This design was run with a modified .lib file in place of the original IHP SG13G2 PDK's. Gate delays, capacitances and power were changed (see the excerpt below), so these are not the results of the original IHP SG13G2. The PDK's .lef, .gds and wire RC files are unchanged.

--- src/rtl/memd_arbiter_if.sv ---
// Requester and data-memory signal bundle for memd_arbiter.
// slave = arbiter side, master = requesters plus memory side.
interface memd_arbiter_if #(
  parameter int ADDR_W = 11,
  parameter int DATA_W = 16
);
  logic              req0;
  logic              we0;
  logic [ADDR_W-1:0] addr0;
  logic [DATA_W-1:0] wdata0;
  logic              gnt0;
  logic              done0;
  logic [DATA_W-1:0] rdata0;

  logic              req1;
  logic              we1;
  logic [ADDR_W-1:0] addr1;
  logic [DATA_W-1:0] wdata1;
  logic              gnt1;
  logic              done1;
  logic [DATA_W-1:0] rdata1;

  logic              mem_rd;
  logic              mem_wr;
  logic [ADDR_W-1:0] mem_addr;
  logic [DATA_W-1:0] mem_wdata;
  logic [DATA_W-1:0] mem_rdata;

  // Handshake: req/we/addr/wdata are held until the one-cycle gnt pulse;
  // done pulses once per accepted transaction, rdata valid from done on.
  modport slave (
    input  req0, we0, addr0, wdata0, req1, we1, addr1, wdata1, mem_rdata,
    output gnt0, done0, rdata0, gnt1, done1, rdata1,
    output mem_rd, mem_wr, mem_addr, mem_wdata
  );

  modport master (
    output req0, we0, addr0, wdata0, req1, we1, addr1, wdata1, mem_rdata,
    input  gnt0, done0, rdata0, gnt1, done1, rdata1,
    input  mem_rd, mem_wr, mem_addr, mem_wdata
  );
endinterface

--- src/rtl/memd_arbiter.sv ---
// Round-robin arbiter sharing the single-port data memory between the
// control FSM (port 0) and the loader/debug port (port 1).
module memd_arbiter #(
  parameter int ADDR_W = 11,
  parameter int DATA_W = 16,
  parameter int RD_LAT = 2
) (
  input  logic           clk,
  input  logic           rst,
  memd_arbiter_if.slave  bus,
  output logic           busy,
  output logic           owner,
  output logic [1:0]     state_dbg
);
  typedef enum logic [1:0] {IDLE, ACCESS, WAIT, DONE} state_t;

  localparam logic [2:0] LAT_M1 = 3'(RD_LAT - 1);

  state_t     state;
  logic [2:0] cnt;
  logic       we_l;
  logic       pick;
  logic       sel_we;

  assign state_dbg = state;

  // On a tie the requester that did not own the last grant wins.
  always_comb begin
    pick   = (bus.req0 && bus.req1) ? ~owner : bus.req1;
    sel_we = pick ? bus.we1 : bus.we0;
  end

  always_ff @(posedge clk) begin
    if (rst) begin
      state         <= IDLE;
      owner         <= 1'b1;
      cnt           <= 3'd0;
      we_l          <= 1'b0;
      busy          <= 1'b0;
      bus.gnt0      <= 1'b0;
      bus.gnt1      <= 1'b0;
      bus.done0     <= 1'b0;
      bus.done1     <= 1'b0;
      bus.rdata0    <= '0;
      bus.rdata1    <= '0;
      bus.mem_rd    <= 1'b0;
      bus.mem_wr    <= 1'b0;
      bus.mem_addr  <= '0;
      bus.mem_wdata <= '0;
    end else begin
      bus.gnt0  <= 1'b0;
      bus.gnt1  <= 1'b0;
      bus.done0 <= 1'b0;
      bus.done1 <= 1'b0;
      case (state)
        IDLE: begin
          if (bus.req0 || bus.req1) begin
            owner         <= pick;
            we_l          <= sel_we;
            bus.mem_addr  <= pick ? bus.addr1 : bus.addr0;
            bus.mem_wdata <= pick ? bus.wdata1 : bus.wdata0;
            bus.mem_wr    <= sel_we;
            bus.mem_rd    <= ~sel_we;
            bus.gnt0      <= ~pick;
            bus.gnt1      <= pick;
            busy          <= 1'b1;
            state         <= ACCESS;
          end
        end
        ACCESS: begin
          if (we_l) begin
            bus.mem_wr <= 1'b0;
            bus.done0  <= ~owner;
            bus.done1  <= owner;
            state      <= DONE;
          end else if (RD_LAT > 1) begin
            cnt   <= LAT_M1;
            state <= WAIT;
          end else begin
            if (owner) bus.rdata1 <= bus.mem_rdata;
            else       bus.rdata0 <= bus.mem_rdata;
            bus.mem_rd <= 1'b0;
            bus.done0  <= ~owner;
            bus.done1  <= owner;
            state      <= DONE;
          end
        end
        WAIT: begin
          // mem_rd stays high here so it spans exactly RD_LAT cycles in total.
          if (cnt == 3'd1) begin
            if (owner) bus.rdata1 <= bus.mem_rdata;
            else       bus.rdata0 <= bus.mem_rdata;
            bus.mem_rd <= 1'b0;
            bus.done0  <= ~owner;
            bus.done1  <= owner;
            state      <= DONE;
          end else begin
            cnt <= cnt - 3'd1;
          end
        end
        DONE: begin
          busy  <= 1'b0;
          state <= IDLE;
        end
        default: state <= IDLE;
      endcase
    end
  end
endmodule

--- src/flat_wrapper.sv ---
// flat-port wrapper written by rule: the top's interface ports become plain ports
module memd_arbiter_flat 
#(
  parameter int ADDR_W = 11,
  parameter int DATA_W = 16,
  parameter int RD_LAT = 2
)
  (clk, rst, busy, owner, state_dbg, bus_req0, bus_we0, bus_addr0, bus_wdata0, bus_req1, bus_we1, bus_addr1, bus_wdata1, bus_mem_rdata, bus_gnt0, bus_done0, bus_rdata0, bus_gnt1, bus_done1, bus_rdata1, bus_mem_rd, bus_mem_wr, bus_mem_addr, bus_mem_wdata);
  memd_arbiter_if #(.ADDR_W(ADDR_W), .DATA_W(DATA_W)) bus_i ();
  input  logic clk;
  input  logic rst;
  output logic busy;
  output logic owner;
  output logic [1:0] state_dbg;
  input wire logic [$bits(bus_i.req0)-1:0] bus_req0;
  input wire logic [$bits(bus_i.we0)-1:0] bus_we0;
  input wire logic [$bits(bus_i.addr0)-1:0] bus_addr0;
  input wire logic [$bits(bus_i.wdata0)-1:0] bus_wdata0;
  input wire logic [$bits(bus_i.req1)-1:0] bus_req1;
  input wire logic [$bits(bus_i.we1)-1:0] bus_we1;
  input wire logic [$bits(bus_i.addr1)-1:0] bus_addr1;
  input wire logic [$bits(bus_i.wdata1)-1:0] bus_wdata1;
  input wire logic [$bits(bus_i.mem_rdata)-1:0] bus_mem_rdata;
  output wire logic [$bits(bus_i.gnt0)-1:0] bus_gnt0;
  output wire logic [$bits(bus_i.done0)-1:0] bus_done0;
  output wire logic [$bits(bus_i.rdata0)-1:0] bus_rdata0;
  output wire logic [$bits(bus_i.gnt1)-1:0] bus_gnt1;
  output wire logic [$bits(bus_i.done1)-1:0] bus_done1;
  output wire logic [$bits(bus_i.rdata1)-1:0] bus_rdata1;
  output wire logic [$bits(bus_i.mem_rd)-1:0] bus_mem_rd;
  output wire logic [$bits(bus_i.mem_wr)-1:0] bus_mem_wr;
  output wire logic [$bits(bus_i.mem_addr)-1:0] bus_mem_addr;
  output wire logic [$bits(bus_i.mem_wdata)-1:0] bus_mem_wdata;
  assign bus_i.req0 = bus_req0;
  assign bus_i.we0 = bus_we0;
  assign bus_i.addr0 = bus_addr0;
  assign bus_i.wdata0 = bus_wdata0;
  assign bus_i.req1 = bus_req1;
  assign bus_i.we1 = bus_we1;
  assign bus_i.addr1 = bus_addr1;
  assign bus_i.wdata1 = bus_wdata1;
  assign bus_i.mem_rdata = bus_mem_rdata;
  assign bus_gnt0 = bus_i.gnt0;
  assign bus_done0 = bus_i.done0;
  assign bus_rdata0 = bus_i.rdata0;
  assign bus_gnt1 = bus_i.gnt1;
  assign bus_done1 = bus_i.done1;
  assign bus_rdata1 = bus_i.rdata1;
  assign bus_mem_rd = bus_i.mem_rd;
  assign bus_mem_wr = bus_i.mem_wr;
  assign bus_mem_addr = bus_i.mem_addr;
  assign bus_mem_wdata = bus_i.mem_wdata;
  memd_arbiter #(.ADDR_W(ADDR_W), .DATA_W(DATA_W), .RD_LAT(RD_LAT)) u_core (.clk(clk), .rst(rst), .bus(bus_i), .busy(busy), .owner(owner), .state_dbg(state_dbg));
endmodule
--- config.mk ---
export PLATFORM = ihp-sg13g2
export DESIGN_NAME = memd_arbiter_flat
export DESIGN_NICKNAME = d
export VERILOG_FILES = /design/src/rtl/memd_arbiter_if.sv /design/src/rtl/memd_arbiter.sv /design/src/flat_wrapper.sv
export SDC_FILE = /design/constraint.sdc
export NUM_CORES = 1
export LEC_CHECK = 0
export BUFFER_PORTS_ARGS = -buffer_cell sg13g2_buf_2
export CAP_MARGIN = 0
export CORE_UTILIZATION = 51
export DETAILED_ROUTE_END_ITERATION = 16
export LIB_FILES = /design/modified/sg13g2_stdcell_typ_1p20V_25C.lib
export PLACE_DENSITY = 0.82
export SETUP_SLACK_MARGIN = 0.02
export SLEW_MARGIN = 0
export SYNTH_ARGS = -nofsm -noshare
export SYNTH_HDL_FRONTEND = slang
export SYNTH_SLANG_ARGS = --single-unit
--- constraint.sdc ---
create_clock -name clk -period 1.2 [get_ports clk]
set_input_delay 0.12 -clock clk [delete_from_list [all_inputs] [get_ports clk]]
set_output_delay 0.12 -clock clk [all_outputs]
set_load 0.005 [all_outputs]
--- ihp-sg13g2_excerpts/config.mk ---
# From ihp-sg13g2/config.mk (excerpt)
# A value set with ?= is a default, which the design's own settings replace.
export DONT_USE_CELLS += \
sg13g2_lgcp_1 \
sg13g2_sighold \
sg13g2_slgcp_1 \
sg13g2_dfrbp_2
export IO_PLACER_V ?= Metal2
export IO_PLACER_H ?= Metal3
export CORE_MARGIN ?= 17.5
export PLACE_DENSITY ?= 0.65
export MIN_ROUTING_LAYER    ?= Metal2
export MAX_ROUTING_LAYER    ?= Metal5
--- ihp-sg13g2_excerpts/tech.lef ---
# From ihp-sg13g2/lef/sg13g2_tech.lef (excerpt)
LAYER Metal2
  TYPE ROUTING ;
  DIRECTION VERTICAL ;
  PITCH 0.48 ;
  WIDTH 0.20 ;
END Metal2
LAYER Metal3
  TYPE ROUTING ;
  DIRECTION HORIZONTAL ;
  PITCH 0.42 ;
  WIDTH 0.20 ;
END Metal3
LAYER Metal4
  TYPE ROUTING ;
  DIRECTION VERTICAL ;
  PITCH 0.48 ;
  WIDTH 0.20 ;
END Metal4
LAYER Metal5
  TYPE ROUTING ;
  DIRECTION HORIZONTAL ;
  PITCH 0.42 ;
  WIDTH 0.20 ;
END Metal5
# From ihp-sg13g2/lef/sg13g2_stdcell.lef (excerpt)
SITE CoreSite
  CLASS CORE ;
  SIZE 0.48 BY 3.78 ;
END CoreSite
--- ihp-sg13g2_excerpts/setRC.tcl ---
# From ihp-sg13g2/setRC.tcl (excerpt)
# kohm/um and pF/um, for estimates until the routed wires are extracted.
set_layer_rc -layer Metal2 -resistance 2.53519E-03 -capacitance 1.69121E-04
set_layer_rc -layer Metal3 -resistance 1.54329E-03 -capacitance 1.82832E-04
set_layer_rc -layer Metal4 -resistance 6.31424E-04 -capacitance 1.66454E-04
set_layer_rc -layer Metal5 -resistance 6.84051E-04 -capacitance 8.57431E-05
set_wire_rc -signal -resistance 2.07259E-03 -capacitance 1.73072E-04
set_wire_rc -clock -resistance 2.48603E-03 -capacitance 1.44812E-04
--- ihp-sg13g2_excerpts/modified/cells.lib ---
/* modified .lib: these are not the original PDK's values */
/* Excerpt of the modified library that the flow read. It holds, for a selection of cell families,
   the type with the most instances after synthesis of run 1. It also covers part of the worst setup
   path after layout of run 1. Some of that path's arcs have their delay table, with only the index
   points near the path's slews and loads. Further tables are examples, with their first few index
   points only. Other cells, attributes and tables are omitted. */
/* /design/modified/sg13g2_stdcell_typ_1p20V_25C.lib (modified) */
library (sg13g2_stdcell_typ_1p20V_25C) {
  delay_model : table_lookup;
  capacitive_load_unit (1,pf);
  leakage_power_unit : "1pW";
  time_unit : "1ns";
  voltage_unit : "1V";
  nom_voltage : 1.2;
  power_lut_template (POWER_7x7ds1) {
    variable_1 : input_transition_time;
    variable_2 : total_output_net_capacitance;
  }
  lu_table_template (TIMING_DELAY_7x7ds1) {
    variable_1 : input_net_transition;
    variable_2 : total_output_net_capacitance;
  }
  power_lut_template (passive_POWER_7x1ds1) {
    variable_1 : input_transition_time;
  }
  cell (sg13g2_a21oi_1) {
    area : 9.072;
    cell_leakage_power : 152.254;
    pin (Y) {
      direction : "output";
      function : "!((A1*A2)+B1)";
      max_capacitance : 0.3;
      timing () {
        related_pin : "A1";
        timing_sense : negative_unate;
        timing_type : combinational;
        cell_rise (TIMING_DELAY_7x7ds1) {
          index_1 ("0.0186, 0.0966, 0.174");
          index_2 ("0.001, 0.0234");
          values ( \
            "0.0422192, 0.160833", \
            "0.065383, 0.190046", \
            "0.0780629, 0.214607" \
          );
        }
      }
      internal_power () {
        related_pin : "B1";
        rise_power (POWER_7x7ds1) {
          index_1 ("0.0186, 0.0966, 0.174");
          index_2 ("0.001, 0.0234");
          values ( \
            "0.00361584, 0.00433728", \
            "0.00352, 0.00393602", \
            "0.00376829, 0.00381259" \
          );
        }
      }
    }
    pin (A1) {
      direction : "input";
      capacitance : 0.00280295;
    }
    pin (A2) {
      direction : "input";
      capacitance : 0.00283603;
    }
    pin (B1) {
      direction : "input";
      capacitance : 0.00267681;
    }
  }
  cell (sg13g2_and3_1) {
    area : 12.7008;
    cell_leakage_power : 130.529;
    pin (X) {
      direction : "output";
      function : "(A*B*C)";
      max_capacitance : 0.3;
      timing () {
        related_pin : "A";
        timing_sense : positive_unate;
        timing_type : combinational;
        cell_rise (TIMING_DELAY_7x7ds1) {
          index_1 ("0.0186, 0.0966");
          index_2 ("0.001, 0.0234");
          values ( \
            "0.0881024, 0.162198", \
            "0.119266, 0.193862" \
          );
        }
      }
    }
    pin (A) {
      direction : "input";
      capacitance : 0.00243429;
    }
    pin (B) {
      direction : "input";
      capacitance : 0.00241383;
    }
    pin (C) {
      direction : "input";
      capacitance : 0.00242158;
    }
  }
  cell (sg13g2_buf_1) {
    area : 7.2576;
    cell_leakage_power : 177.61;
    pin (X) {
      direction : "output";
      function : "A";
      max_capacitance : 0.3;
    }
    pin (A) {
      direction : "input";
      capacitance : 0.00192388;
    }
  }
  cell (sg13g2_buf_2) {
    area : 9.072;
    pin (X) {
      direction : "output";
      function : "A";
      max_capacitance : 0.6;
      timing () {
        related_pin : "A";
        timing_sense : positive_unate;
        timing_type : combinational;
        cell_rise (TIMING_DELAY_7x7ds1) {
          index_1 ("0.174, 0.3294");
          index_2 ("0.001, 0.0468");
          values ( \
            "0.121265, 0.196142", \
            "0.157376, 0.236609" \
          );
        }
      }
    }
    pin (A) {
      direction : "input";
      capacitance : 0.00222637;
    }
  }
  cell (sg13g2_dfrbpq_1) {
    area : 48.9888;
    cell_leakage_power : 597.304;
    pin (Q) {
      direction : "output";
      function : "IQ";
      max_capacitance : 0.3;
      timing () {
        related_pin : "CLK";
        timing_sense : non_unate;
        timing_type : rising_edge;
        cell_fall (TIMING_DELAY_7x7ds1) {
          index_1 ("0.0186, 0.0966");
          index_2 ("0.001, 0.0234");
          values ( \
            "0.185142, 0.250942", \
            "0.230273, 0.296224" \
          );
        }
      }
    }
    pin (CLK) {
      direction : "input";
      capacitance : 0.00274198;
      internal_power () {
        rise_power (passive_POWER_7x1ds1) {
          index_1 ("0.0186, 0.0966");
          values ( \
            "0.0117096, 0.0113001" \
          );
        }
      }
    }
    pin (D) {
      direction : "input";
      capacitance : 0.00140542;
    }
    pin (RESET_B) {
      direction : "input";
      capacitance : 0.00503579;
    }
    ff (IQ,IQN) {
      clear : "RESET_B'";
      clocked_on : "CLK";
      next_state : "D";
    }
  }
  cell (sg13g2_inv_1) {
    area : 5.4432;
    cell_leakage_power : 98.285;
    pin (Y) {
      direction : "output";
      function : "!(A)";
      max_capacitance : 0.3;
      timing () {
        related_pin : "A";
        timing_sense : negative_unate;
        timing_type : combinational;
        cell_rise (TIMING_DELAY_7x7ds1) {
          index_1 ("0.0186, 0.0966, 0.174");
          index_2 ("0.001, 0.0234");
          values ( \
            "0.0226212, 0.0933866", \
            "0.0438167, 0.140117", \
            "0.0544052, 0.177133" \
          );
        }
      }
    }
    pin (A) {
      direction : "input";
      capacitance : 0.00237998;
    }
  }
  cell (sg13g2_mux2_1) {
    area : 18.144;
    cell_leakage_power : 403.996;
    pin (X) {
      direction : "output";
      function : "(!S*A0)+(S*A1)";
      max_capacitance : 0.3;
      timing () {
        related_pin : "A0";
        timing_sense : positive_unate;
        timing_type : combinational;
        cell_rise (TIMING_DELAY_7x7ds1) {
          index_1 ("0.0186, 0.0966");
          index_2 ("0.001, 0.0234");
          values ( \
            "0.114311, 0.216491", \
            "0.165695, 0.268357" \
          );
        }
      }
    }
    pin (A0) {
      direction : "input";
      capacitance : 0.00219663;
    }
    pin (A1) {
      direction : "input";
      capacitance : 0.00227884;
    }
    pin (S) {
      direction : "input";
      capacitance : 0.00398974;
    }
  }
  cell (sg13g2_nand2_1) {
    area : 7.2576;
    cell_leakage_power : 125.118;
    pin (Y) {
      direction : "output";
      function : "!(A*B)";
      max_capacitance : 0.3;
      timing () {
        related_pin : "B";
        timing_sense : negative_unate;
        timing_type : combinational;
        cell_fall (TIMING_DELAY_7x7ds1) {
          index_1 ("0.0186, 0.0966");
          index_2 ("0.001, 0.0234");
          values ( \
            "0.0283993, 0.103822", \
            "0.0483525, 0.133699" \
          );
        }
      }
      internal_power () {
        related_pin : "B";
        rise_power (POWER_7x7ds1) {
          index_1 ("0.0186, 0.0966");
          index_2 ("0.001, 0.0234, 0.039");
          values ( \
            "0.00182224, 0.00196007, 0.00193701", \
            "0.00167973, 0.0018329, 0.00183776" \
          );
        }
      }
    }
    pin (A) {
      direction : "input";
      capacitance : 0.0023376;
    }
    pin (B) {
      direction : "input";
      capacitance : 0.00241228;
    }
  }
  cell (sg13g2_nor3_1) {
    area : 9.072;
    cell_leakage_power : 146.43;
    pin (Y) {
      direction : "output";
      function : "!(A+B+C)";
      max_capacitance : 0.3;
    }
    pin (A) {
      direction : "input";
      capacitance : 0.00204747;
    }
    pin (B) {
      direction : "input";
      capacitance : 0.00205514;
    }
    pin (C) {
      direction : "input";
      capacitance : 0.00197116;
    }
  }
  cell (sg13g2_nor4_2) {
    area : 21.7728;
    pin (Y) {
      direction : "output";
      function : "!(A+B+C+D)";
      max_capacitance : 0.6;
      timing () {
        related_pin : "C";
        timing_sense : negative_unate;
        timing_type : combinational;
        cell_rise (TIMING_DELAY_7x7ds1) {
          index_1 ("0.0186, 0.0966, 0.174");
          index_2 ("0.001, 0.0468");
          values ( \
            "0.102468, 0.410487", \
            "0.128985, 0.439744", \
            "0.14681, 0.466947" \
          );
        }
      }
    }
    pin (A) {
      direction : "input";
      capacitance : 0.00391604;
    }
    pin (B) {
      direction : "input";
      capacitance : 0.00388767;
    }
    pin (C) {
      direction : "input";
      capacitance : 0.003857;
    }
    pin (D) {
      direction : "input";
      capacitance : 0.0037631;
    }
  }
  cell (sg13g2_o21ai_1) {
    area : 9.072;
    cell_leakage_power : 103.845;
    pin (Y) {
      direction : "output";
      function : "!((A1+A2)*B1)";
      max_capacitance : 0.3;
      timing () {
        related_pin : "A1";
        timing_sense : negative_unate;
        timing_type : combinational;
        cell_rise (TIMING_DELAY_7x7ds1) {
          index_1 ("0.0186, 0.0966");
          index_2 ("0.001, 0.0234, 0.039");
          values ( \
            "0.0888992, 0.297424, 0.440209", \
            "0.126813, 0.340523, 0.483684" \
          );
        }
      }
    }
    pin (A1) {
      direction : "input";
      capacitance : 0.00286582;
    }
    pin (A2) {
      direction : "input";
      capacitance : 0.00283951;
    }
    pin (B1) {
      direction : "input";
      capacitance : 0.00272819;
    }
  }
  cell (sg13g2_or2_1) {
    area : 9.072;
    pin (X) {
      direction : "output";
      function : "(A+B)";
      max_capacitance : 0.3;
      timing () {
        related_pin : "A";
        timing_sense : positive_unate;
        timing_type : combinational;
        cell_fall (TIMING_DELAY_7x7ds1) {
          index_1 ("0.0186, 0.0966, 0.174");
          index_2 ("0.001, 0.0234");
          values ( \
            "0.10571, 0.179409", \
            "0.13918, 0.213816", \
            "0.162558, 0.239113" \
          );
        }
      }
    }
    pin (A) {
      direction : "input";
      capacitance : 0.00222187;
    }
    pin (B) {
      direction : "input";
      capacitance : 0.00206741;
    }
  }
  cell (sg13g2_or4_1) {
    area : 14.5152;
    cell_leakage_power : 170.029;
    pin (X) {
      direction : "output";
      function : "(A+B+C+D)";
      max_capacitance : 0.3;
    }
    pin (A) {
      direction : "input";
      capacitance : 0.00232906;
    }
    pin (B) {
      direction : "input";
      capacitance : 0.00224744;
    }
    pin (C) {
      direction : "input";
      capacitance : 0.00221795;
    }
    pin (D) {
      direction : "input";
      capacitance : 0.00214406;
    }
  }
  cell (sg13g2_tiehi) {
    area : 7.2576;
    cell_leakage_power : 49.3562;
    pin (L_HI) {
      direction : "output";
      function : "1";
    }
  }
}
(results with the modified .lib)
### Word level (Yosys, flattened, before mapping)

Cells that the tools add are included.

* bits in registers: 73
* input bits: 76
* output and inout port bits: 69
* word-level logic and storage cells: 71

* $add $sub $neg: 1
* equal/unequal tests: 9
* muxes and demuxes: 25
* bitwise gates (word level): 5
* reduce and logical (&&, ||, !) cells: 16

Operators by type and width (count)
* two-way mux 16 bit: 1
* AND reduction 3 bit: 5
* two-way mux 1 bit: 12
* two-way mux 11 bit: 1
* one-hot mux 1 bit (2 select lines): 5
* one-hot mux 2 bit (4 select lines): 1
* nonzero test 2 bit: 4
* two-way mux 3 bit: 2
* inequality test 2 x 1 -> 1 bit (second input constant): 3
* one-hot mux 3 bit (2 select lines): 1
* AND reduction 2 bit: 3
* NOT 1 bit: 5
* equality test 2 bit (second input constant): 2
* two-way mux 2 bit: 2
* inequality test 2 bit (second input constant): 2
* equality test 3 x 1 -> 1 bit (second input constant): 1
* OR reduction 3 bit: 1
* subtractor 3 x 1 -> 3 bit (second input constant): 1
* equality test 2 x 1 -> 1 bit (second input constant): 1
* zero test 2 bit: 1
* logical AND 1 bit: 1
* logical OR 1 bit: 1

### Logic depth before layout (Yosys ltp)

Gate-level depths: netlist of run 1.

* word-level depth: 6
* mapped depth: 7
* gate-level depth less buffers: 4

### Worst setup path after synthesis of run 1

OpenSTA, ideal clock, no wires.

* path type: register to register
* start: reg u_core.state[0] (netlist: u_core.state_dbg[0])
* end: reg u_core.bus.rdata0[10] (netlist name)
* setup time: 151 ps
* data arrival time: 913 ps
* required time: 1049 ps
* slack: 137 ps
* cell stages (with the launch flop): 7
* path buffers: 2
* period minus slack after synthesis: 1063 ps
* cell sequence: dfrbpq_1 > buf_16 > nand2b_2 > nor4_2 > buf_8 > nand2_2 > a21oi_2

* cells in the longest elaborated chain, start to end: 2

Ends and longest elaborated chain
* start, declared: RTL line memd_arbiter.sv:19 `state_t state;`
* start signal, assigned: RTL line memd_arbiter.sv:35 `state <= IDLE;`
* start signal, assigned: RTL line memd_arbiter.sv:67 `state <= ACCESS;`
* start signal, assigned: RTL line memd_arbiter.sv:75 `state <= DONE;`
* equality test 2 bit: RTL line memd_arbiter.sv:55 `case (state)`
* AND reduction 3 bit (no source line)

Every way passes these cells.
A chain may end at the register's enable or synchronous reset.

### Worst setup path in the final report of run 1

* start: reg u_core.cnt[1]
* end: reg u_core.bus.rdata1[3] (netlist name)

* cells in the longest elaborated chain, start to end: 2

Ends and longest elaborated chain
* start, declared: RTL line memd_arbiter.sv:20 `logic [2:0] cnt;`
* start signal, assigned: RTL line memd_arbiter.sv:98 `cnt <= cnt - 3'd1;`
* equality test 3 x 1 -> 1 bit: RTL line memd_arbiter.sv:90 `if (cnt == 3'd1) begin`
* AND reduction 3 bit (no source line)

Every way passes these cells.

### The excerpt's cells in the synthesized netlist of run 1

Cells by type
* a21oi_1: count 74, area 671.3 sq um
* dfrbpq_1: count 73, area 3576.2 sq um
* nand2_1: count 51, area 370.1 sq um
* o21ai_1: count 32, area 290.3 sq um
* and3_1: count 28, area 355.6 sq um
* buf_1: count 23, area 166.9 sq um
* inv_1: count 9, area 49.0 sq um
* nor3_1: count 6, area 54.4 sq um
* buf_2: count 5, area 45.4 sq um
* nor4_2: count 2, area 43.5 sq um
* mux2_1: count 1, area 18.1 sq um
* or4_1: count 1, area 14.5 sq um
* or2_1: count 1, area 9.1 sq um
* tiehi: count 1, area 7.3 sq um
* types not in the excerpt (19): count 69, area 876.3 sq um
* total: count 376, area 6548.1 sq um

### Slew, load and delay along the final worst setup path of run 1

Loads are pin plus wire capacitance. Wire resistance can move a delay away from a plain table lookup.

* path type: register to register
* launch clock arrival: 0.3137 ns

Arcs
* dfrbpq_1: pins CLK->Q, edge in and out rise->fall, input wire delay 0.0000 ns, input transition 0.0327 ns, output load 0.0176 pF, cell delay 0.2420 ns
* or2_1: pins A->X, edge in and out fall->fall, input wire delay 0.0001 ns, input transition 0.0744 ns, output load 0.0134 pF, cell delay 0.1706 ns
* nor4_2: pins C->Y, edge in and out fall->rise, input wire delay 0.0001 ns, input transition 0.0660 ns, output load 0.0205 pF, cell delay 0.2504 ns
* buf_2: pins A->X, edge in and out rise->rise, input wire delay 0.0001 ns, input transition 0.2520 ns, output load 0.0284 pF, cell delay 0.1852 ns
* nand2_1: pins B->Y, edge in and out rise->fall, input wire delay 0.0005 ns, input transition 0.0750 ns, output load 0.0060 pF, cell delay 0.0610 ns
* a21oi_1: pins A1->Y, edge in and out fall->rise, input wire delay 0.0001 ns, input transition 0.0401 ns, output load 0.0054 pF, cell delay 0.0721 ns

* data arrival time: 1.2960 ns
* required time: 1.3616 ns
* slack: 0.0656 ns

(results with the modified .lib)
==> reports/metrics.cfg, run 1 <==
[status]
outcome=finished, violations left
violations=max-fanout violations

[timing]
fin_ws_ps=65.59
max_freq_mhz=881.5
drv_fanout=1
finalSetupViolCount=0
layout_worst_path_cycle_share_pct=94.53
fin_crit_ps=1134
final_max_slew_viol_count=0
hold_viol=0
fin_skew_ps=4.441
rsz0062_at_grt=yes
slew_headroom_pct=89.95
tightest_slew_ps=252.1

[setup_path]
r2r_end=u_core.bus.rdata1[3]
worstPathMaxFanout=6
worst-path-buf-inv=1
start_kind=flop
required_ps=1360
cp.arrival_ps=1300
cp_cell_sequence=or2_1 > nor4_2 > buf_2 > nand2_1 > a21oi_1
reg2reg_depth=5
cpLargestDelayFamily=simple AND/OR/NAND/NOR gates
r2r_slack_ps=70
crit_cells=5
cp-end-kind=flop
r2r-start=u_core.cnt[1]
crit_path_max_incr_delay_ps=250
cp_slowest_cell=nor4_2
worstSetupPathType=flop to flop
crit_path_end=u_core.bus.rdata1[3]
crit_start=u_core.cnt[1]

[global_route]
grt_max_degree=17
grt_use_total_pct=9.779
antenna_found_initial=0
grt_pass1_vias=3612
grt_pass1_wl_um=23970
overflow=0

[synthesis]
synth_warnings=1
synth_compound_area_share_pct=20.09
syn_inst=376
synthFlopType=dfrbpq_1
ys_seq_area_share_pct=54.61
synth_xor_area_share_pct=0
synth.mux.area_fraction_pct=0.2771
synth_comb_area_leader=compound AO/OA/AOI/OAI gates
synth_common_cells=a21oi_1, dfrbpq_1, nand2_1, o21ai_1, and3_1
netlist.area_leader.share_pct=54.61
synthSimpleGateAreaFrac_pct=19.29
netlist_area_um2=6548
ys_types=33
synth_area_leaders=dfrbpq_1, a21oi_1, nand2_1
ys_ff_latch=73
syn_area_per_cell_um2=17.42
yosysMostFrequentCell=a21oi_1
yosys.area.top_type=dfrbpq_1

[detailed_routing]
ant_nets=0
route.detailed.drc=0
via_per_inst=5.417
vias=3651
wl_per_cell_um=24.21
routed_wl_um=16320
first_pass_iters=4
drt_iter0_drc=226

[die]
num_tap_cells=0
row_count=29
die_height_um=148.3
core_area_um2=12370
initial_core_util_pct=52.96
io_pins=145
die_area_um2=22000
die_w_um=148.3

[cts]
clk_pin_slew_ps=30
ctsLongestPathBuffers=2
tritoncts=built
cts_made_buffers=17
h-tree-depth=4
clock_latency_ps=320
cts_root_buf=buf_4
cts.sinks=73

[final_layout]
final_nets=745
finalNonFillerCells=674
fill_cells=555
drive_gt1_share_pct=34.27
area_growth_pct=45.08
insertedDiodeCount=0
final_core_util_pct=76.83

[power_and_ir_drop]
power_frac_clock_pct=27.4
seq_power_share_pct=58.1
comb_power_share_pct=14.4
p_leak_nw=278.7
p_int_mw=5.510
p_sw_mw=1.174
p_sw_share_pct=17.56
power_density_nw_per_um2=703.5
ir_worst_vdd_mv=11.78

[flow_run]
cap_viol_max_count=0

[place]
pre_cts_ws_ps=45.90
dp_cells=615
port_buffers=144
place_congestion=0.5802
dpl.hpwl_um=12320

[hold_path]
worstHoldPathType=primary input to flop

## power by group through the flow
stage	logic [mW]	registers, mW	clock network [mW]
after floorplan	0.494	3.91	0
after detailed placement	0.870	3.92	0
final	0.963	3.89	1.83
after global routing	1.06	3.91	1.97
after CTS	0.912	3.89	1.86
after global placement	0.841	3.91	0
## flip-flops by register name (all words and copies together) (netlist names), 2 cells and up
signal,flops
u_core.bus.rdata1,16
u_core.bus.mem_wdata,16
u_core.state_dbg,2
u_core.cnt,3
u_core.bus.rdata0,16
u_core.bus.mem_addr,11
## layout by cell type (no fill, tap or decap), drive strengths merged
cell | synthesis | routed
and3 | 28 | 28
buf | 32 | 230
nand3 | 4 | 4
a21oi | 94 | 94
nor2b | 1 | 1
a22oi | 2 | 2
dlygate4sd3 | 0 | 28
nor3 | 7 | 7
or2 | 1 | 1
nand2 | 71 | 71
nand2b | 3 | 3
nor2 | 5 | 5
or3 | 1 | 1
a21o | 1 | 1
tiehi | 1 | 73
inv | 9 | 9
o21ai | 32 | 32
nand4 | 2 | 2
nor4 | 3 | 3
dfrbpq | 73 | 73
a221oi | 2 | 2
and2 | 2 | 2
or4 | 1 | 1
mux2 | 1 | 1
## per-stage QoR
stage	area [um^2]	TNS, ps	total power [mW]	hold WS (ps)
2_1_floorplan	7071	0	4.401	216.3
3_3_place_gp	8468	0	4.752	291.0
3_5_place_dp	8468	0	4.791	291.7
4_1_cts	9272	0	6.656	0.2103
5_1_grt	9500	-85.55	6.936	0.2224
6_report	9500	0	6.684	19.75
## final cells by class
type	instances	area, um^2	area share [%]
sequential	73	3578	37.66
multi-input combinational	261	2604	27.41
timing repair buffer	234	2246	23.64
tie	73	529.8	5.577
clock buffer	24	493.5	5.195
inverter	9	48.99	0.5157
## worst register-to-register path: stages (launching register included)
cell and delay (ps):
dfrbpq_1 240, or2_1 170, nor4_2 250, buf_2 190, nand2_1 60, a21oi_1 70
## what timing repair did
action,4_1_cts,5_1_grt
gates resized for setup,0,13
setup endpoints to repair,0,52
hold endpoints to repair,35,9
hold buffers,19,9
setup buffers,0,7
## metal layers
layer	wire length, um	GRT usage (%)	part of all wire (%)	up-vias
Metal1	-	-	-	1880
Metal2	8853	25.36	54	1633
Metal3	6714	14.52	41	136
Metal4	745	0.5668	4.6	2
Metal5	8	0	0.049	-
## cells by family after synthesis
kind of cell	count (synthesis)
multiplexers	1
flip-flops	73
AO/OA/AOI/OAI	131
buffers and inverters	41
AND/OR/NAND/NOR	129
other	1
## how the worst min path moves through the flow
| stage | from | end | cells past startpoint |
|---|---|---|---|
| global route | bus_wdata0[6] | u_core.bus.mem_wdata[6] | 3 |
| floorplan | bus_mem_rdata[10] | u_core.bus.rdata0[10] | 2 |
| detailed placement | bus_mem_rdata[5] | u_core.bus.rdata0[5] | 3 |
| finish | bus_addr0[10] | u_core.bus.mem_addr[10] | 3 |
| CTS | bus_addr0[7] | u_core.bus.mem_addr[7] | 3 |
| global placement | bus_mem_rdata[0] | u_core.bus.rdata1[0] | 3 |
No activity file was read; power rests on OpenSTA's default activity.
==> run 2: changes to the inputs <==
Settings changed: ABC_AREA set to 1, CORE_UTILIZATION 51 to 45.
(results with the modified .lib)
==> run 2 against run 1 <==
Net effect:
- the flow still finishes with violations (max-fanout violations)
- worst setup slack better by 48 ps
- non-clock buffer count is 35 lower
- sequential share of layout area is 1.6 points lower
- clock power hardly changed
- sequential power is 2% higher
- wire length is 3.4% higher
- hold slack worse by 4.0 ps
- register-to-register slack better by 50 ps
- first-iteration DRC count is 2.7% lower
- clock-buffer cell count stayed put
- critical path type unchanged
- largest power group unchanged
- highest routed layer is now Metal4
==> reports/metrics.cfg, run 2 <==
[status]
outcome=finished, violations left
violations=max-fanout violations

[setup_path]
worst-path-buf-inv=3  ; +2
worstPathMaxFanout=8  ; +2
crit_path_max_incr_delay_ps=240  ; about the same
start_kind=flop
cp.arrival_ps=1280  ; -20 ps
worstSetupPathType=flop to flop
cp-end-kind=flop
required_ps=1400  ; +40 ps
reg2reg_depth=8  ; +3
crit_cells=8  ; +3
cp_cell_sequence=inv_4 > nand2_2 > nor2_2 > buf_1 > buf_1 > nand4_1 > nand2_1 > nor2_2
cp_slowest_cell=dfrbpq_1
cpLargestDelayFamily=buffers and inverters

[final_layout]
drive_gt1_share_pct=31.47  ; -2.8 points
layout_common_cells=buf_2, nand2_1, inv_1, dfrbpq_1, tiehi
reg_top3=u_core.bus.mem_wdata: 16 flops, u_core.bus.rdata0: 16 flops, u_core.bus.rdata1: 16 flops
layout_commonest_cell=buf_2
insertedDiodeCount=0  ; unchanged
area_growth_pct=31.47
final_nets=878  ; +18%

[place]
dpl.hpwl_um=13910  ; +13%
place_congestion=0.5961  ; +2.7%
port_buffers=144  ; unchanged
pre_cts_ws_ps=102.5  ; +56.58 ps

[die]
num_tap_cells=0  ; unchanged
row_count=33  ; +14%
io_pins=145  ; unchanged
initial_core_util_pct=46.86  ; -6.1 points
die_area_um2=27060  ; +23%
core_area_um2=16110  ; +30%
die_w_um=164.5  ; +11%
die_height_um=164.5  ; +11%

[detailed_routing]
vias=3951  ; +8.2%
wl_metal3_um=8106  ; +21%
drt-metal2-wl_um=8348  ; -5.7%
metal4WireLength_um=418  ; -44%
drt_iter0_drc=220  ; -2.7%
first_pass_iters=4  ; unchanged
routed_wl_um=16870  ; +3.4%
route.detailed.drc=0  ; unchanged
via_per_inst=4.896  ; -9.6%
wl_per_cell_um=20.91  ; -14%
ant_nets=0  ; unchanged

[synthesis]
synth_xor_area_share_pct=0  ; unchanged
syn_area_per_cell_um2=13.82  ; -21%
ys_types=23  ; -30%
synthFlopType=dfrbpq_1
yosysMostFrequentCell=nand2_1
synth.mux.area_fraction_pct=0  ; -0.28 points
syn_inst=546  ; +45%
netlist_area_um2=7548  ; +15%
synth_comb_area_leader=simple AND/OR/NAND/NOR gates
ys_seq_area_share_pct=47.38  ; -7.2 points
yosys.area.top_type=dfrbpq_1
synth_common_cells=nand2_1, inv_1, dfrbpq_1, nand3_1, a21oi_1
synth_warnings=1  ; unchanged
synthSimpleGateAreaFrac_pct=33.65  ; +14 points
ys_ff_latch=73  ; unchanged
synth_compound_area_share_pct=4.495  ; -16 points
netlist.area_leader.share_pct=47.38  ; -7.2 points
synth_area_leaders=dfrbpq_1, nand2_1, inv_1

[timing]
hold_viol=0  ; unchanged
rsz0062_at_grt=no
setup_tns_ps=0  ; unchanged
layout_worst_path_cycle_share_pct=90.50  ; -4.0 points
tightest_slew_ps=209.1  ; -42.99 ps
fin_crit_ps=1086  ; -48.40 ps
fin_ws_ps=114.0  ; +48.40 ps
max_freq_mhz=920.8  ; +4.5%
drv_fanout=1  ; unchanged
final_max_slew_viol_count=0  ; unchanged
slew_headroom_pct=91.66  ; +1.7 points
fin_skew_ps=5.287  ; +0.8454 ps
finalSetupViolCount=0  ; unchanged

[power_and_ir_drop]
ir_worst_vdd_mv=15.10  ; +28%
power_density_nw_per_um2=704.8  ; +0.18%
p_leak_nw=460.2  ; +65%

[global_route]
grt_pass1_vias=4092  ; +13%
antenna_found_initial=0  ; unchanged
overflow=0  ; unchanged
grt_pass1_wl_um=25610  ; +6.9%
grt_use_total_pct=8.480  ; -1.3 points
grt_max_degree=17  ; unchanged

[cts]
cts_made_buffers=17  ; unchanged
ctsLongestPathBuffers=2  ; unchanged
cts.sinks=73  ; unchanged
tritoncts=built
cts_root_buf=buf_4
h-tree-depth=4  ; unchanged
clk_pin_slew_ps=30  ; about the same
clock_latency_ps=330  ; about the same

[flow_run]
cap_viol_max_count=0  ; unchanged

[hold_path]
worstHoldPathType=primary input to flop
worstHoldPathCells=5  ; +2

==> run 2: timing repair <==
action | CTS | global route
hold endpoints to repair | 1 | 2
hold buffers | 1 | 2
setup buffers | 0 | 2
endpoints found under the setup margin | 0 | 30
resized for setup | 0 | 8
==> run 2: worst paths after layout <==
kind	to	startpoint	slack [ps]
hold reg to reg	u_core.bus.rdata1[2]	u_core.bus.rdata1[2]	380
hold / removal	u_core.bus.mem_wdata[5]	bus_wdata1[5]	20
setup / recovery	u_core.bus.rdata1[13]	u_core.cnt[1]	110
setup reg to reg	u_core.bus.rdata1[13]	u_core.cnt[1]	110
==> run 2: kinds of logic (layout without fill, tap and decap cells) <==
group | after synthesis | in the layout
compound gates | 37 | 37
buf+inv | 150 | 339
flops | 73 | 73
other cells | 1 | 73
simple gates | 285 | 285
==> run 2: final cells by class <==
class	instances	area [um^2]
Clock buffer	24	493.5
Timing Repair Buffer	199	1755
Inverter	116	685.8
Sequential cell	73	3576
Tie cell	73	529.8
Fill cell	842	6183
Multi-Input combinational cell	322	2883
==> run 2: worst min-delay path, delay by kind of cell <==
kind / cells / cell delay, ps
buffers and inverters: 2 / 80
and+or+nand+nor: 3 / 110
==> run 2: where the power goes <==
part / switching, mW / internal (mW) / total, mW
Combinational: 0.630 / 0.544 / 1.17
Clock: 0.647 / 1.21 / 1.86
Sequential: 0.101 / 3.86 / 3.96
Total: 1.38 / 5.62 / 6.99
==> run 2: stage by stage <==
step / utilization [%] / hold WS (ps) / total power [mW] / instances / area, um^2
floorplan: - / 272.8 / 4.719 / 618 / 8070
global placement: 58.05 / 322.5 / 5.098 / 778 / 9350
detailed placement: 58.05 / 331.9 / 5.154 / 778 / 9350
CTS: 61.21 / 0.03064 / 7.023 / 803 / 9859
global route: 61.61 / 3.175 / 7.313 / 807 / 9923
finish: 61.61 / 15.74 / 6.993 / 807 / 9923
==> run 2: routing by layer <==
metal	vias to the layer above	global-route usage [%]	part of all wire (%)
Metal5	-	0	0
Metal4	0	0.1352	2.5
Metal3	80	14.61	48
Metal2	1708	19.66	49
Metal1	2163	-	-
==> run 3: changes to the inputs <==
Settings changed: CORE_ASPECT_RATIO set to 1.25.
(results with the modified .lib)
==> run 3 against run 2 <==
Net effect:
- worst setup slack worse by 4.3 ps
- sequential power about the same
- sequential cell count is the same
- maximum frequency is 0.40% lower
- hold slack better by 46 ps
- die area up 0.21%
- the flow still finishes with violations (max-fanout violations)
- sequential share of layout area down 0.87 points
- register-to-register slack about the same
- global-route usage about the same
- first-iteration DRC count fell by 8.6%
- power rose by 16%
- critical endpoint is now u_core.bus.rdata0[2]
- clock skew rose by 0.78 ps
==> reports/metrics.cfg, run 3 (synthesis results as in run 2) <==
[status]
outcome=finished, violations left
violations=max-fanout violations

[die]
die_height_um=179.8  ; +9.3%
io_pins=145  ; unchanged
row_count=37  ; +12%
die_area_um2=27120  ; +0.21%
initial_core_util_pct=46.85  ; about the same
num_tap_cells=0  ; unchanged
core_area_um2=16110  ; about the same
die_w_um=150.8  ; -8.3%

[detailed_routing]
drt_iter0_drc=201  ; -8.6%
route.detailed.drc=0  ; unchanged
wl_per_cell_um=21.16  ; +1.2%
first_pass_iters=4  ; unchanged
drt-metal2-wl_um=8816  ; +5.6%
wl_metal3_um=7701  ; -5.0%
routed_wl_um=16870  ; about the same
vias=3924  ; -0.68%
metal4WireLength_um=347  ; -17%
via_per_inst=4.923  ; +0.56%
ant_nets=0  ; unchanged
topRoutingLayerUsed=Metal4

[global_route]
antenna_found_initial=0  ; unchanged
grt_pass1_vias=4014  ; -1.9%
overflow=0  ; unchanged
grt_pass1_wl_um=25910  ; +1.2%
grt_use_total_pct=8.507  ; +0.028 points
grt_max_degree=17  ; unchanged

[final_layout]
fill_cells=863  ; +2.5%
drive_gt1_share_pct=31.12  ; -0.36 points
insertedDiodeCount=0  ; unchanged
finalNonFillerCells=797  ; -1.2%
layout_commonest_cell=buf_2
layout_common_cells=buf_2, nand2_1, inv_1, dfrbpq_1, tiehi
final_nets=868  ; -1.1%
area_growth_pct=34.71
reg_top3=u_core.bus.mem_wdata: 16 flops, u_core.bus.rdata0: 16 flops, u_core.bus.rdata1: 16 flops

[setup_path]
crit_path_end=u_core.bus.rdata0[2]
crit_start=u_core.state_dbg[1]
r2r_slack_ps=110  ; about the same
r2r_end=u_core.bus.rdata0[2]
reg2reg_depth=7  ; -1
cp.arrival_ps=1220  ; -60 ps
worstPathMaxFanout=8  ; unchanged
cp-end-kind=flop
r2r-start=u_core.state_dbg[1]
start_kind=flop
required_ps=1330  ; -70 ps
worstSetupPathType=flop to flop

[cts]
tritoncts=built
cts_made_buffers=17  ; unchanged
cts_root_buf=buf_8
h-tree-depth=4  ; unchanged
clock_latency_ps=280  ; -50 ps
ctsLongestPathBuffers=2  ; unchanged
clk_pin_slew_ps=30  ; about the same
cts.sinks=73  ; unchanged

[timing]
max_freq_mhz=917.1  ; -0.40%
fin_crit_ps=1090  ; +4.330 ps
fin_skew_ps=6.066  ; +0.7793 ps
setup_tns_ps=0  ; unchanged
finalSetupViolCount=0  ; unchanged
final_max_slew_viol_count=0  ; unchanged
drv_fanout=1  ; unchanged
slew_headroom_pct=90.47  ; -1.2 points
layout_worst_path_cycle_share_pct=90.86  ; +0.36 points
hold_viol=0  ; unchanged
tightest_slew_ps=239.0  ; +29.92 ps
rsz0062_at_grt=no

[hold_path]
worstHoldPathCells=5  ; unchanged
worstHoldPathType=primary input to flop

[place]
place_congestion=0.6038  ; +1.3%
port_buffers=144  ; unchanged
dpl.hpwl_um=13780  ; -0.93%
dp_cells=773  ; -0.64%

[flow_run]
cap_viol_max_count=0  ; unchanged

[power_and_ir_drop]
ir_worst_vdd_mv=13.84  ; -8.3%
p_leak_nw=454.6  ; -1.2%
power_density_nw_per_um2=796.5  ; +13%

[run 3: cell count changes in the layout (fill, tap and decap cells not counted)]
cell	previous run	this run
buf_1	40	38
buf_16	0	16
buf_2	156	151
buf_4	8	7
buf_8	16	1
dlygate4sd3_1	3	0
nand2_1	128	129
nand2_2	4	3
[run 3: critical path, cell delays in order (launching register included)]
cell,delay [ps]
dfrbpq_1,280
inv_4,60
nor2_2,110
nand3_1,140
buf_1,190
nand2b_1,50
inv_1,30
nor2_1,70
[run 3: layout make-up]
class	instances	area [um^2]	area share, %
sequential	73	3576	35.17
multi-input combinational	322	2879	28.32
clock buffer	24	851.0	8.369
inverter	116	685.8	6.745
tie	73	529.8	5.211
timing repair buffer	189	1646	16.18
[run 3: timing repair]
item,in CTS,in global routing
setup buffers,0,0
resized for setup,0,3
endpoints found under the setup margin,0,19
hold buffers,0,0
[run 3: worst min path at each step]
stage                             start                 endpoint  slack [ps]
after floorplan            bus_addr1[0]   u_core.bus.mem_addr[0]         270
after global placement    bus_wdata1[6]  u_core.bus.mem_wdata[6]         340
after detailed placement   bus_addr1[9]   u_core.bus.mem_addr[9]         350
after CTS                  bus_addr1[2]   u_core.bus.mem_addr[2]          50
after global routing      bus_wdata1[7]  u_core.bus.mem_wdata[7]          50
final                     bus_wdata1[1]  u_core.bus.mem_wdata[1]          60
[run 3: per-layer routing]
metal,vias up,track usage [%]
Metal1,2139,-
Metal4,0,0.1007
Metal5,-,0
Metal3,77,13.58
Metal2,1708,21.12
[run 3: power breakdown]
part | internal (mW) | switching [mW]
registers | 3.87 | 0.0989
clock network | 2.19 | 0.786
logic | 0.528 | 0.623
[run 3: stage by stage]
stage / hold WS, ps / instance area (um^2) / total power, mW / setup WS (ps) / utilization, %
2_1_floorplan: 272.8 / 8070 / 4.719 / 290.0 / -
3_3_place_gp: 343.2 / 9312 / 5.085 / 175.1 / 57.79
3_5_place_dp: 347.4 / 9312 / 5.136 / 102.4 / 57.79
4_1_cts: 48.66 / 10160 / 8.146 / 82.04 / 63.07
5_1_grt: 52.75 / 10170 / 8.416 / 22.30 / 63.11
6_report: 62.07 / 10170 / 8.099 / 109.7 / 63.11
